<file path="config.mk">
export PLATFORM = asap7
export DESIGN_NAME = bch80_64_enc
export DESIGN_NICKNAME = d
export VERILOG_FILES = /design/src/rtl/bch80_64_enc.sv
export SDC_FILE = /design/constraint.sdc
export NUM_CORES = 1
export LEC_CHECK = 0
export BUFFER_PORTS_ARGS = -buffer_cell BUFx4_ASAP7_75t_R
export CORE_UTILIZATION = 63
export CORNER = WC
export DETAILED_ROUTE_END_ITERATION = 7
export PLACE_DENSITY = 0.89
export SLEW_MARGIN = 0
export SYNTH_ARGS = -nofsm -noshare
export SYNTH_HDL_FRONTEND = slang
export SYNTH_SLANG_ARGS = --single-unit
</file>
<file path="constraint.sdc">
# times in ps, capacitances in fF
create_clock -name clk -period 1278 [get_ports clk]
set_clock_uncertainty 5 [all_clocks]
set_input_delay 255.6 -clock clk [delete_from_list [all_inputs] [get_ports clk]]
set_output_delay 255.6 -clock clk [all_outputs]
set_load 1 [all_outputs]
</file>
<file path="src/rtl/bch80_64_enc.sv">
// Iterative (80,64) BCH/Hamming encoder: B data bits per cycle,
// check-matrix columns generated on the fly by an LFSR-style step.
module bch80_64_enc #(
   parameter int B = 8
) (
   input  logic        clk,
   input  logic        rst,
   input  logic        in_valid,
   output logic        in_ready,
   input  logic [63:0] in_data,
   output logic        out_valid,
   input  logic        out_ready,
   output logic [79:0] out_code,
   output logic [15:0] out_parity
);

   localparam int STEPS = 64 / B;
   localparam int CW    = (STEPS > 1) ? $clog2(STEPS) : 1;
   localparam logic [CW-1:0] LAST = CW'(STEPS - 1);
   localparam logic [15:0] COL0 = 16'h6097;
   localparam logic [15:0] POLY = 16'hC6F6;

   if (!(B == 1 || B == 2 || B == 4 || B == 8 ||
         B == 16 || B == 32 || B == 64)) begin : g_bad_b
      $fatal(1, "bch80_64_enc: B must be a power of two in 1..64");
   end

   typedef enum logic [1:0] {
      IDLE,
      BUSY,
      DONE
   } state_t;

   state_t state, state_nxt;

   logic [63:0]   shreg;
   logic [63:0]   hold;
   logic [15:0]   acc, acc_nxt;
   logic [15:0]   col, col_nxt;
   logic [CW-1:0] cnt;
   logic          accept;
   logic          last;

   function automatic logic [15:0] colstep(input logic [15:0] c);
      return (c >> 1) ^ (c[0] ? POLY : 16'h0000);
   endfunction

   assign in_ready   = (state == IDLE) & ~rst;
   assign accept     = in_valid & in_ready;
   assign last       = (cnt == LAST);
   assign out_valid  = (state == DONE);
   assign out_code   = {hold, acc};
   assign out_parity = acc;

   always_ff @(posedge clk) begin
      if (rst) state <= IDLE;
      else     state <= state_nxt;
   end

   always_comb begin
      state_nxt = state;
      unique case (state)
         IDLE: if (accept)    state_nxt = BUSY;
         BUSY: if (last)      state_nxt = DONE;
         DONE: if (out_ready) state_nxt = IDLE;
         default:             state_nxt = IDLE;
      endcase
   end

   // Unrolled B-step chain: accumulate, then advance the column.
   always_comb begin
      acc_nxt = acc;
      col_nxt = col;
      for (int k = 0; k < B; k++) begin
         if (shreg[63-k]) acc_nxt = acc_nxt ^ col_nxt;
         col_nxt = colstep(col_nxt);
      end
   end

   always_ff @(posedge clk) begin
      if (rst) begin
         shreg <= '0;
         hold  <= '0;
         acc   <= '0;
         col   <= '0;
         cnt   <= '0;
      end else begin
         unique case (state)
            IDLE: begin
               if (accept) begin
                  shreg <= in_data;
                  hold  <= in_data;
                  acc   <= '0;
                  col   <= COL0;
                  cnt   <= '0;
               end
            end
            BUSY: begin
               shreg <= shreg << B;
               acc   <= acc_nxt;
               col   <= col_nxt;
               cnt   <= cnt + CW'(1);
            end
            default: ;
         endcase
      end
   end

endmodule

</file>
==> results of run 1 <==
## final timing paths
check                                                   to                       start  slack [ps]
worst min-delay path            out_parity[8]$_SDFFE_PP0P_  out_parity[8]$_SDFFE_PP0P_          73
worst max-delay path                              in_ready                         rst         462
worst max register to register  out_parity[6]$_SDFFE_PP0P_         col[1]$_SDFFE_PP0P_         577
worst min register to register  out_parity[8]$_SDFFE_PP0P_  out_parity[8]$_SDFFE_PP0P_          73
## stage by stage
stage                     total power, mW  hold WS [ps]
after floorplan                     0.612          69.7
after global routing                0.802          74.8
final                               0.780          73.1
after global placement              0.662          72.3
after detailed placement            0.666          73.7
after CTS                           0.779          73.7
## flip-flops by register name, summed over array words and instances, names as in the netlist
name        cells
state           2
cnt             3
hold           64
out_parity     16
shreg          64
col            16
## power groups by stage
| stage | combinational, mW | sequential, mW | clock (mW) |
|---|---|---|---|
| 6_report | 0.491 | 0.175 | 0.115 |
| 5_1_grt | 0.508 | 0.176 | 0.119 |
| 4_1_cts | 0.490 | 0.174 | 0.115 |
| 3_5_place_dp | 0.487 | 0.178 | 0 |
| 3_3_place_gp | 0.484 | 0.178 | 0 |
| 2_1_floorplan | 0.445 | 0.167 | 0 |
## area by class of cell
| type | count | area share (%) |
|---|---|---|
| Clock buffer | 19 | 2.34 |
| Clock inverter | 13 | 2.01 |
| Inverter | 97 | 2.49 |
| Multi-Input combinational cell | 739 | 52.5 |
| Sequential cell | 165 | 28.1 |
| Tap cell | 114 | 1.94 |
| Timing Repair Buffer | 184 | 10.7 |
## synthesized netlist by cell type, types with 7 or more instances
cell type,count
XOR2x2,17
XNOR2x1,27
OA211x2,56
OR3x1,7
AO221x1,7
XNOR2x2,165
OA21x2,79
OR2x2,16
NOR2x1,107
AND2x2,32
BUFx2,100
INVx1,97
NAND2x1,73
AO21x1,63
OAI22x1,19
DFFHQNx1,165
AOI211x1,56
## per-layer routing
| layer | up-vias | global-route usage, % | wire, µm |
|---|---|---|---|
| M1 | 3739 | - | - |
| M2 | 5356 | 26.5 | 1090 |
| M3 | 670 | 24.4 | 1480 |
| M4 | 126 | 3.68 | 331 |
| M5 | 2 | 3.44 | 99 |
| M6 | 2 | 0 | 0 |
| M7 | - | 0 | 2 |
## cell families after synthesis
| logic type | share of synthesized area, % |
|---|---|
| simple gates | 14.0 |
| compound gates | 23.0 |
| flops | 31.8 |
| xor+xnor | 22.5 |
| buf+inv | 8.69 |
## critical path, cell delays in order
cell and delay [ps]:
BUFx4 68, INVx3 96, AND3x1 73, BUFx4 48
==> results.txt, run 1 <==
The DRC marker count from the first detailed-route iteration came out at 300. The number of stages on the worst hold path is 1. The CTS buffer count is 17. The depth of the worst register-to-register path came out at 9. The part of the total power dissipated in sequential elements is 22.4%.

The final number of max-transition violations came out at 0. The largest buffer count on any clock path is 2. STA classifies the critical path endpoint as an output pin. The die is 17.5 µm tall.

The maximum number of pins on one net before global-route repair came out at 82. The area share of the largest cell type after synthesis came out at 31.8%. Leaving out fill and tap cells, the most frequent cells in the layout are BUFx4 (166), XNOR2x2 (165), DFFHQNx1 (165). TritonCTS built the clock tree. The non-filler instance count after layout is 1331. Clock-pin slew was measured on the worst setup and hold paths at 27 ps. The wire length reported by the detailed router came out at 3010 µm. For this run, the leading register cell type out of synthesis is DFFHQNx1. The number of nets still failing antenna checks after routing is 0. The first-pass detailed-route iteration total is 4. The final worst setup slack came out at 462 ps. The post-route cell area came out at 171 µm². STA puts the critical path data arrival time at 556 ps. The sequential cells in the finished layout cover a total of 48.1 µm². The worst setup path is launched from a primary input. Across the run, the number of max-cap violations was 0. The utilization after layout is 72.1%. The biggest area contributor in the post-synthesis netlist is DFFHQNx1. The net count after synthesis came out at 1181. For the worst setup path, the data required time is 1017 ps. The number of fill cells came out at 1028.

The post-route netlist has 48.0% of its cells at a drive strength greater than 1. The leakage power total came out at 2120 nW. At the pin with the least slew margin, the transition time is 247 ps. The peak ir drop on the vdd network came out at 3.16 mV. The synthesized instance count came out at 1113. The share of the cycle needed by the critical path after routing is 63.9%. The synthesized area came out at 151 µm².

Detailed placement ended at an HPWL of 2110 µm. The width of the die is 17.5 µm. Setup repair after global routing left no endpoint under its margin.

The number of standard-cell rows in the floorplan came out at 57. The share of total power dissipated in combinational logic is 62.9%. The cell area after placement came out at 164 µm².

Dividing the detail-routed wire length by the instance count gives 2.26 µm. The final layout net count came out at 1272. The synthesis-to-layout area growth is 13.4%. The share of synthesized registers carrying an async set or reset came out at 0%. The normalized max-slew margin came out at 22.9%. The internal power of the cells came out at 0.495 mW. After clock tree synthesis, the repair step resized 0 gates. Per report_power, the clock group accounts for 14.7% of the total. The power per cell area came out at 4550 nW/µm². The area used by multi-input combinational logic is 89.9 µm². The count of cell types in the netlist is 29.

Prior to clock tree synthesis, the placed netlist has a worst setup slack of 422 ps. The run finished with clean final reports. The path class of the lowest-slack min-delay path is reg -> reg. The final-layout setup total negative slack is 0 ps. The count of final hold-check violations came out at 0. The power spent charging and discharging nets is 0.283 mW. The post-route DRC violation count is 0. The standard cell core area is 238 µm². The total routing usage reported by global routing came out at 11.9%.

After synthesis, the cell types taking the most area are DFFHQNx1 (32%), XNOR2x2 (18%), AOI211x1 (6.5%). After global routing the overflow that remains totals 0. The antenna diode instance count came out at 0. The most common cell after layout, fill and taps aside is BUFx4. The synthesis-stage register bit count came out at 165. The weighted congestion reported at the end of routability-driven placement is 0.587.

The initial utilization of the core area, before any placement, comes to 63.6%. The worst setup path is of the in -> out kind. The number of hold-repair buffers added at the cts stage is 0. The clock insertion delay at the later pin of the skew report came out at 128 ps. The number of levels in the clock H-tree came out at 4.

The total setup violations reported at the end of the flow is 0. The switching part of the total came out at 36.3%. The post-route minimum period is 816 ps. The clock net in this run drives a total of 165 sinks.

The number of vias per cell is 7.43. In this run the post-CTS setup repair buffer count came out at 0. The via count came out at 9895. The number of warnings reported in the yosys synthesis log is 1.

The critical-path maximum fanout came out at 38. The average cell area after synthesis is 0.136 µm². The first-pass GRT wire length is 4700 µm. The port buffer count came out at 165.

The number of cells after detailed placement came out at 1299. The number of ports placed on the die boundary is 166. The maximum clock frequency came out at 1.23 GHz. The floorplan step defined a die boundary enclosing 306 µm². Sequential elements use 31.8% of the synthesized area. The tree is rooted in a BUFx4. The number of global-route vias before repair is 9447.
(Power assumes the default switching activity.)
==> run 2: changes to the inputs <==
--- a/config.mk
+++ b/config.mk
@@ -5,11 +5,12 @@
 export SDC_FILE = /design/constraint.sdc
 export NUM_CORES = 1
 export LEC_CHECK = 0
+export ABC_AREA = 1
 export BUFFER_PORTS_ARGS = -buffer_cell BUFx4_ASAP7_75t_R
-export CORE_UTILIZATION = 63
+export CORE_UTILIZATION = 59
 export CORNER = WC
 export DETAILED_ROUTE_END_ITERATION = 7
-export PLACE_DENSITY = 0.89
+export PLACE_DENSITY = 0.84
 export SLEW_MARGIN = 0
 export SYNTH_ARGS = -nofsm -noshare
 export SYNTH_HDL_FRONTEND = slang
==> constraint.sdc (replaced) <==
# times in ps, capacitances in fF
create_clock -name clk -period 817 [get_ports clk]
set_clock_uncertainty 5 [all_clocks]
set_input_delay 163.4 -clock clk [delete_from_list [all_inputs] [get_ports clk]]
set_output_delay 163.4 -clock clk [all_outputs]
set_load 1 [all_outputs]
==> run 2 against run 1 <==
Against the previous run: cell count increased by 22%; sequential share of layout area decreased by 2.1 points; worst hold slack got worse by 0.40 ps; clock power increased by 57%; wire length increased by 21%; clock-buffer cell count increased by 1; synthesized area increased by 9.4%; final area increased by 8.1%; flip-flop and latch count unchanged; non-clock buffer count increased by 8; synthesized cell count increased by 26%; critical path type is now reg -> reg; largest cell class unchanged; highest routed layer is now M5.
==> results.txt, run 2 <==
The total buffers and inverters traversed by the critical path was 2 (-1). The port buffer count is 165 (unchanged). The number of vias per cell came to 7.44 (about the same). The slowest stage of the critical path belongs to the cell DFFHQNx1.

The CTS buffer count came out at 17 (unchanged). The maximum clock frequency is 1.46 GHz. The DRC marker count from the first detailed-route iteration came out at 324 (+8.0%). The total routing usage reported by global routing is 12.6% (+0.72 points). The share of synthesized registers carrying an async set or reset is 0% (unchanged). The placed wire-length estimate after detailed placement is 2630 µm (+24%). The synthesis-to-layout area growth is 12.1%. The power per cell area came out at 7060 nW/µm² (+55%). The share of the cycle needed by the critical path after routing came out at 84.1%.

Sorting the synthesized cells by how often they occur yields INVx1 (188), DFFHQNx1 (165), AO21x1 (140). The number of levels in the clock H-tree was 4 (unchanged). The number of global-route vias before repair came out at 11465 (+21%).

The total die area came to 351 µm² (+15%). The final-layout setup total negative slack was 0 ps (unchanged). The net count after synthesis is 1470 (+24%). The area used by multi-input combinational logic came to 99.5 µm² (+11%). The clock insertion delay at the later pin of the skew report was 127 ps (about the same).

The worst-margin pin slew is 294 ps (+47.0 ps). The flow ran to the end, and the final reports show no timing, DRC or antenna violations. In this design, the largest share of critical-path delay is due to simple AND/OR/NAND/NOR gates. TritonCTS built the clock tree. The number of ports placed on the die boundary was 166 (unchanged).

The normalized max-slew margin was 8.17% (-15 points). The post-route total power is 1.31 mW (+68%). The clock slew seen by the registers of the worst setup and hold paths came out at 29 ps (+2 ps). The leakage power total came to 2420 nW (+14%).

The peak ir drop on the vdd network came to 5.69 mV (+80%). The beginning of the worst register-to-register path is col[0]$_SDFFE_PP0P_. The cell that appears most often on the critical path is NAND2x1. The most numerous cell in the Yosys netlist is INVx1. The average wire length per cell after detail routing came out at 2.24 µm (-1.2%). The worst hold path belongs to the class in -> reg.

The post-cts gate resize count came to 0 (unchanged). The number of hold-repair buffers added at the cts stage came out at 0 (unchanged). The final number of max-transition violations is 0 (unchanged). The cell area after placement came out at 179 µm² (+9.0%). The largest registers in the layout are hold x64, shreg x64. The largest buffer count on any clock path came out at 2 (unchanged). The first-pass detailed-route iteration total is 4 (unchanged). The max-cap violation count came out at 0 (unchanged).

The first-pass GRT wire length is 5680 µm (+21%). The synthesized area is 165 µm² (+9.4%). The nature of the critical path startpoint is a flop. The post-route DRC violation count is 0 (unchanged).

The arrival time at the worst endpoint was 784 ps (+229 ps). The post-CTS repair timing setup buffer count is 0 (unchanged). The total setup violations reported at the end of the flow came out at 0 (unchanged). The number of nets still failing antenna checks after routing is 0 (unchanged). The antenna diode instance count is 0 (unchanged). The weighted congestion reported at the end of routability-driven placement came out at 0.617 (+5.1%).

The wire length reported by the detailed router came out at 3640 µm (+21%). The setup slack at placement came out at 136 ps (-286 ps). The width of the die was 18.7 µm (+7.2%).

The post-route cell area was 185 µm² (+8.1%). The leftover overflow at the end of global routing is 0 (unchanged). The average cell area after synthesis came to 0.118 µm² (-13%).

The worst setup path is captured at a flop. The die span in y is 18.7 µm (+7.2%). The total area of sequential cells is 48.1 µm² (about the same). The area share of the largest cell type after synthesis is 29.1% (-2.7 points). The final layout net count is 1562 (+23%).

Summed over all instances, the cell type with the most area after synthesis is DFFHQNx1. The library cells used most frequently in the layout, excluding fill and tap cells, are INVx1 (183), BUFx4 (166), DFFHQNx1 (164). The via count is 12110 (+22%). The synthesis-stage register bit count came out at 165 (unchanged).

The most frequently used flop master after synthesis is DFFHQNx1. By area the synthesized netlist is led by DFFHQNx1 (29%), XOR2x2 (13%), AO21x1 (7.4%). The path type of the worst setup path is reg -> reg.

The starting density of the core is 60.2% (-3.4 points). The maximum number of pins on one net before global-route repair is 130 (+59%). The number of fill cells is 1443 (+40%). The critical path goes through BUFx2 -> XOR2x2 -> NAND2x1 -> NAND2x1 -> NAND2x1 -> AOI21x1 -> XOR2x2 -> INVx1 -> NAND2x1 -> AOI21x1 -> NOR2x1 -> AND2x2 -> OAI21x1. The number of warnings reported in the yosys synthesis log was 1 (unchanged). The critical-path maximum fanout is 13 (-66%). The non-filler instance count after layout was 1628 (+22%).

The proportion of layout cells with a drive suffix above 1 is 36.2% (-12 points). The delay of the slowest cell on the worst path came to 131 ps (+36 ps). The post-route minimum period came out at 687 ps. The final worst setup slack came to 130 ps (-332 ps). The required time of the critical path is 914 ps (-103 ps). The root buffer cell chosen for the clock tree is BUFx4. The standard cell core area is 275 µm² (+16%).

The most common cell after layout, fill and taps aside is INVx1. Setup repair after global routing left no endpoint under its margin. The synthesized instance count came out at 1402 (+26%).

The final-layout worst hold slack came out at 72.7 ps (-0.395 ps). The count of cell types in the netlist was 34 (+17%). The number of cells after detailed placement is 1597 (+23%). The number of sinks on the clock net is 165 (unchanged).

The critical path startpoint is col[0]$_SDFFE_PP0P_. The utilization after layout came to 67.5% (-4.7 points). The worst hold path begins at in_data[13]. The count of final hold-check violations came to 0 (unchanged).

The register area share after synthesis is 29.1% (-2.7 points). The number of standard-cell rows in the floorplan is 61 (+7.0%).
[run 2: cell types whose count changed in the layout (fill, tap and decap cells not counted), sizes merged, moves of 46 or more]
cell | previous run | this run
AND3 | 2 | 123
OAI21 | 1 | 47
INV | 101 | 196
AOI211 | 56 | 0
OA211 | 56 | 4
AO21 | 63 | 140
XOR2 | 18 | 141
XNOR2 | 192 | 22
[run 2: path summary, 6_finish.rpt]
kind              cells past startpoint  slack (ps)                           to
setup reg to reg                     13         130  out_parity[14]$_SDFFE_PP0P_
setup / recovery                     13         130  out_parity[14]$_SDFFE_PP0P_
hold reg to reg                       1          73  out_parity[13]$_SDFFE_PP0P_
hold / removal                        2          73        hold[13]$_SDFFE_PP0P_
[run 2: logic make-up after synthesis]
family / Yosys count / synth area share [%]
AND/OR/NAND/NOR: 391 / 21.1
AO/OA/AOI/OAI: 374 / 23.2
buffers and inverters: 309 / 10.7
flip-flops: 165 / 29.1
XOR/XNOR: 163 / 15.9
[run 2: final cells by class]
| cell class | instances | share of cell area, % |
|---|---|---|
| Timing Repair Buffer | 192 | 10.3 |
| Clock inverter | 11 | 1.17 |
| Tap cell | 122 | 1.92 |
| Sequential cell | 165 | 26.0 |
| Inverter | 190 | 4.58 |
| Multi-Input combinational cell | 928 | 53.7 |
| Clock buffer | 20 | 2.40 |
[run 2: report_power, final]
part	switching, mW	internal [mW]
Clock	0.0821	0.0981
Sequential	0.0271	0.236
Combinational	0.455	0.409
Total	0.564	0.742
[run 2: layer usage]
metal  track usage (%)  routed length, µm  vias up
M1                   -                  -     4629
M2                27.4               1240     6495
M3                27.1               1850      829
M4                3.42                413      157
M5                3.36                134        0
M6                   0                  0        0
M7                   0                  0        -
==> run 3: changes to the inputs <==
--- a/config.mk
+++ b/config.mk
@@ -7,10 +7,10 @@
 export LEC_CHECK = 0
 export ABC_AREA = 1
 export BUFFER_PORTS_ARGS = -buffer_cell BUFx4_ASAP7_75t_R
-export CORE_UTILIZATION = 59
+export CORE_UTILIZATION = 54
 export CORNER = WC
 export DETAILED_ROUTE_END_ITERATION = 7
-export PLACE_DENSITY = 0.84
+export PLACE_DENSITY = 0.81
 export SLEW_MARGIN = 0
 export SYNTH_ARGS = -nofsm -noshare
 export SYNTH_HDL_FRONTEND = slang
==> constraint.sdc (replaced) <==
# times in ps, capacitances in fF
create_clock -name clk -period 630 [get_ports clk]
set_clock_uncertainty 5 [all_clocks]
set_input_delay 126 -clock clk [delete_from_list [all_inputs] [get_ports clk]]
set_output_delay 126 -clock clk [all_outputs]
set_load 1 [all_outputs]
==> run 3 against run 2 <==
Against the previous run: non-clock buffer count grew 18; global-route usage down 0.93 points; register-to-register slack got worse by 110 ps; sequential power grew 27%; worst hold slack got worse by 36 ps; clock power grew 29%; critical path depth fell by 10; clock-buffer cell count is 2 higher; cell count up 1.5%; sequential share of layout area is 0.18 points lower; die area is 8.3% higher; wire length increased by 0.88%; critical path type is now reg -> out; largest cell class unchanged; highest routed layer unchanged.
==> results.txt, run 3 (synthesized netlist as in run 2, its figures left out) <==
The total setup violations reported at the end of the flow came to 0 (unchanged). The final layout net count is 1580 (+1.2%). The depth of the worst register-to-register path is 11 (-2).

The detailed-routed wire length on M4 came out at 353 µm (-15%). The normalized max-slew margin is 3.64% (-4.5 points). The setup slack at placement came out at 21.9 ps (-114 ps). The port buffer count came to 165 (unchanged). The count of final hold-check violations is 0 (unchanged). The DRC marker count from the first detailed-route iteration came to 213 (-34%). The number of sinks on the clock net came out at 165 (unchanged).

In this run the critical register-to-register path is launched from col[3]$_SDFFE_PP0P_. The flow ran to the end, and the final reports show no timing, DRC or antenna violations. The post-route minimum period is 614 ps. The first-pass detailed-route iteration total is 4 (unchanged). The first-pass GRT wire length came to 5720 µm (+0.79%).

The largest buffer count on any clock path came out at 2 (unchanged). The library cells used most frequently in the layout, excluding fill and tap cells, are INVx1 (183), BUFx4 (167), DFFHQNx1 (163). The number of global-route vias before repair is 11199 (-2.3%). The arrival time at the worst endpoint was 483 ps (-302 ps). The area used by multi-input combinational logic is 99.5 µm² (unchanged). The kind of end point of the critical path is an output pin. The placed wire-length estimate after detailed placement is 2750 µm (+4.6%). The leftover overflow at the end of global routing is 0 (unchanged).

The clock slew seen by the registers of the worst setup and hold paths is 26 ps (-3 ps). The average wire length per cell after detail routing came out at 2.22 µm (-0.59%). The post-route M2 wirelength is 1350 µm (+8.9%). The required time of the critical path is 499 ps (-415 ps). The number of standard-cell rows in the floorplan came out at 64 (+4.9%).

The final worst setup slack is 16.4 ps (-114 ps). The power per cell area came out at 9160 nW/µm² (+30%). The internal reg-to-reg setup slack is 20 ps (-110 ps). In the final layout, the registers with the most flip-flops are hold x64, shreg x64. The maximum number of pins on one net before global-route repair came to 130 (unchanged).

STA classifies the critical path startpoint as a flop. The clock insertion delay at the later pin of the skew report was 130 ps (+3 ps). The proportion of layout cells with a drive suffix above 1 came to 37.0% (+0.82 points). The post-route DRC violation count came out at 0 (unchanged). The starting density of the core came out at 54.9% (-5.3 points). The standard cell core area came out at 301 µm² (+9.7%). The total area of sequential cells came to 48.1 µm² (about the same). TritonCTS built the clock tree. The peak ir drop on the vdd network is 3.50 mV (-38%). The number of levels in the clock H-tree is 4 (unchanged).

Setup repair after global routing left no endpoint under its margin. The worst hold path terminates at hold[12]$_SDFFE_PP0P_. Compared with the post-synthesis result, the final layout area differs by 12.9%. The leakage power total came to 2440 nW (+1.1%). The max-cap violation count is 0 (unchanged). The critical-path maximum fanout is 45 (+32).

The worst-margin pin slew is 308 ps (+14.5 ps). The critical path is of the reg -> out type. The most common cell after layout, fill and taps aside is INVx1. The final number of max-transition violations came out at 0 (unchanged). The antenna diode instance count is 0 (unchanged). In this run the critical register-to-register path is captured at out_parity[1]$_SDFFE_PP0P_. The weighted congestion reported at the end of routability-driven placement is 0.621 (+0.57%).

The final-layout setup total negative slack was 0 ps (unchanged). The tree is rooted in a BUFx4. The maximum clock frequency is 1.63 GHz. The routed length on M3 is 1860 µm (+0.59%). The wire length reported by the detailed router is 3670 µm (+0.88%). The startpoint of the tightest hold check path is in_data[12].

The number of ports placed on the die boundary is 166 (unchanged). The width of the die was 19.5 µm (+4.0%). The total die area is 380 µm² (+8.3%).

The number of hold-repair buffers added at the cts stage came to 0 (unchanged). The number of fill cells came to 1601 (+11%). The number of nets still failing antenna checks after routing is 0 (unchanged). The via count came to 12016 (-0.78%). The number of vias per cell is 7.27 (-2.2%). The total routing usage reported by global routing came out at 11.7% (-0.93 points). The share of the cycle needed by the critical path after routing came out at 97.4%. The post-route total power was 1.71 mW (+31%). The die span in y came out at 19.5 µm (+4.0%). The number of stages on the worst hold path came out at 2 (unchanged). The path class of the lowest-slack min-delay path is in -> reg. The CTS buffer count was 17 (unchanged).
run 3: cell count changes in the layout (fill, tap and decap cells not counted), moves of 2 or more:
cell	before	now
BUFx2	19	32
BUFx3	4	6
BUFx6f	2	5
CKINVDCx5p33	3	1
CKINVDCx6p67	0	2
CKINVDCx8	2	0
INVx5	0	3
INVx6	3	1
run 3: timing repair:
| item | 4_1_cts | 5_1_grt |
|---|---|---|
| gates resized for setup | 0 | 2 |
| endpoints found under the setup margin | 0 | 2 |
| setup buffers | 0 | 0 |
run 3: routing by layer:
metal,vias to the layer above,global-route usage [%],part of all wire [%]
M2,6530,25.8,37
M4,119,3.64,9.6
M5,0,2.57,2.9
M3,702,24.7,51
M1,4665,-,-
M7,-,0,0
M6,0,0,0
run 3: worst max-delay path: stages (launching register included):
cell	delay, ps
DFFHQNx2	130
BUFx4	102
NOR2x1	45
BUFx4	50
run 3: area by class of cell:
class | count | area share (%)
repair buffers | 210 | 11.1
clock buffers | 22 | 2.48
well taps | 128 | 2.00
clock inverters | 9 | 0.851
inverters | 190 | 4.54
multi-input cells | 928 | 53.3
flip-flops and latches | 165 | 25.8
run 3: worst max path at each step:
stage,startpoint,to
finish,state[1]$_SDFFE_PP0P_,out_valid
global route,col[3]$_SDFFE_PP0P_,out_parity[1]$_SDFFE_PP0P_
CTS,col[2]$_SDFFE_PP0P_,out_parity[4]$_SDFFE_PP0P_
detailed placement,col[2]$_SDFFE_PP0P_,out_parity[4]$_SDFFE_PP0P_
global placement,col[1]$_SDFFE_PP0P_,out_parity[14]$_SDFFE_PP0P_
floorplan,rst,cnt[0]$_SDFFE_PP0P_
run 3: where the power goes:
| part | switching, mW | internal, mW | leakage, nW |
|---|---|---|---|
| clock | 0.103 | 0.129 | 113 |
| sequential | 0.0284 | 0.306 | 453 |
| combinational | 0.601 | 0.541 | 1880 |
| total | 0.732 | 0.976 | 2440 |
run 3: through the flow:
stage | hold slack (ps) | instance area (µm²) | cells | utilization, %
after global routing | 27.5 | 187 | 1652 | 62.0
after CTS | 32.4 | 187 | 1652 | 62.0
after floorplan | 69.5 | 165 | 1402 | -
after detailed placement | 73.8 | 181 | 1621 | 59.9
after global placement | 72.1 | 181 | 1621 | 59.9
final | 36.2 | 187 | 1652 | 62.0
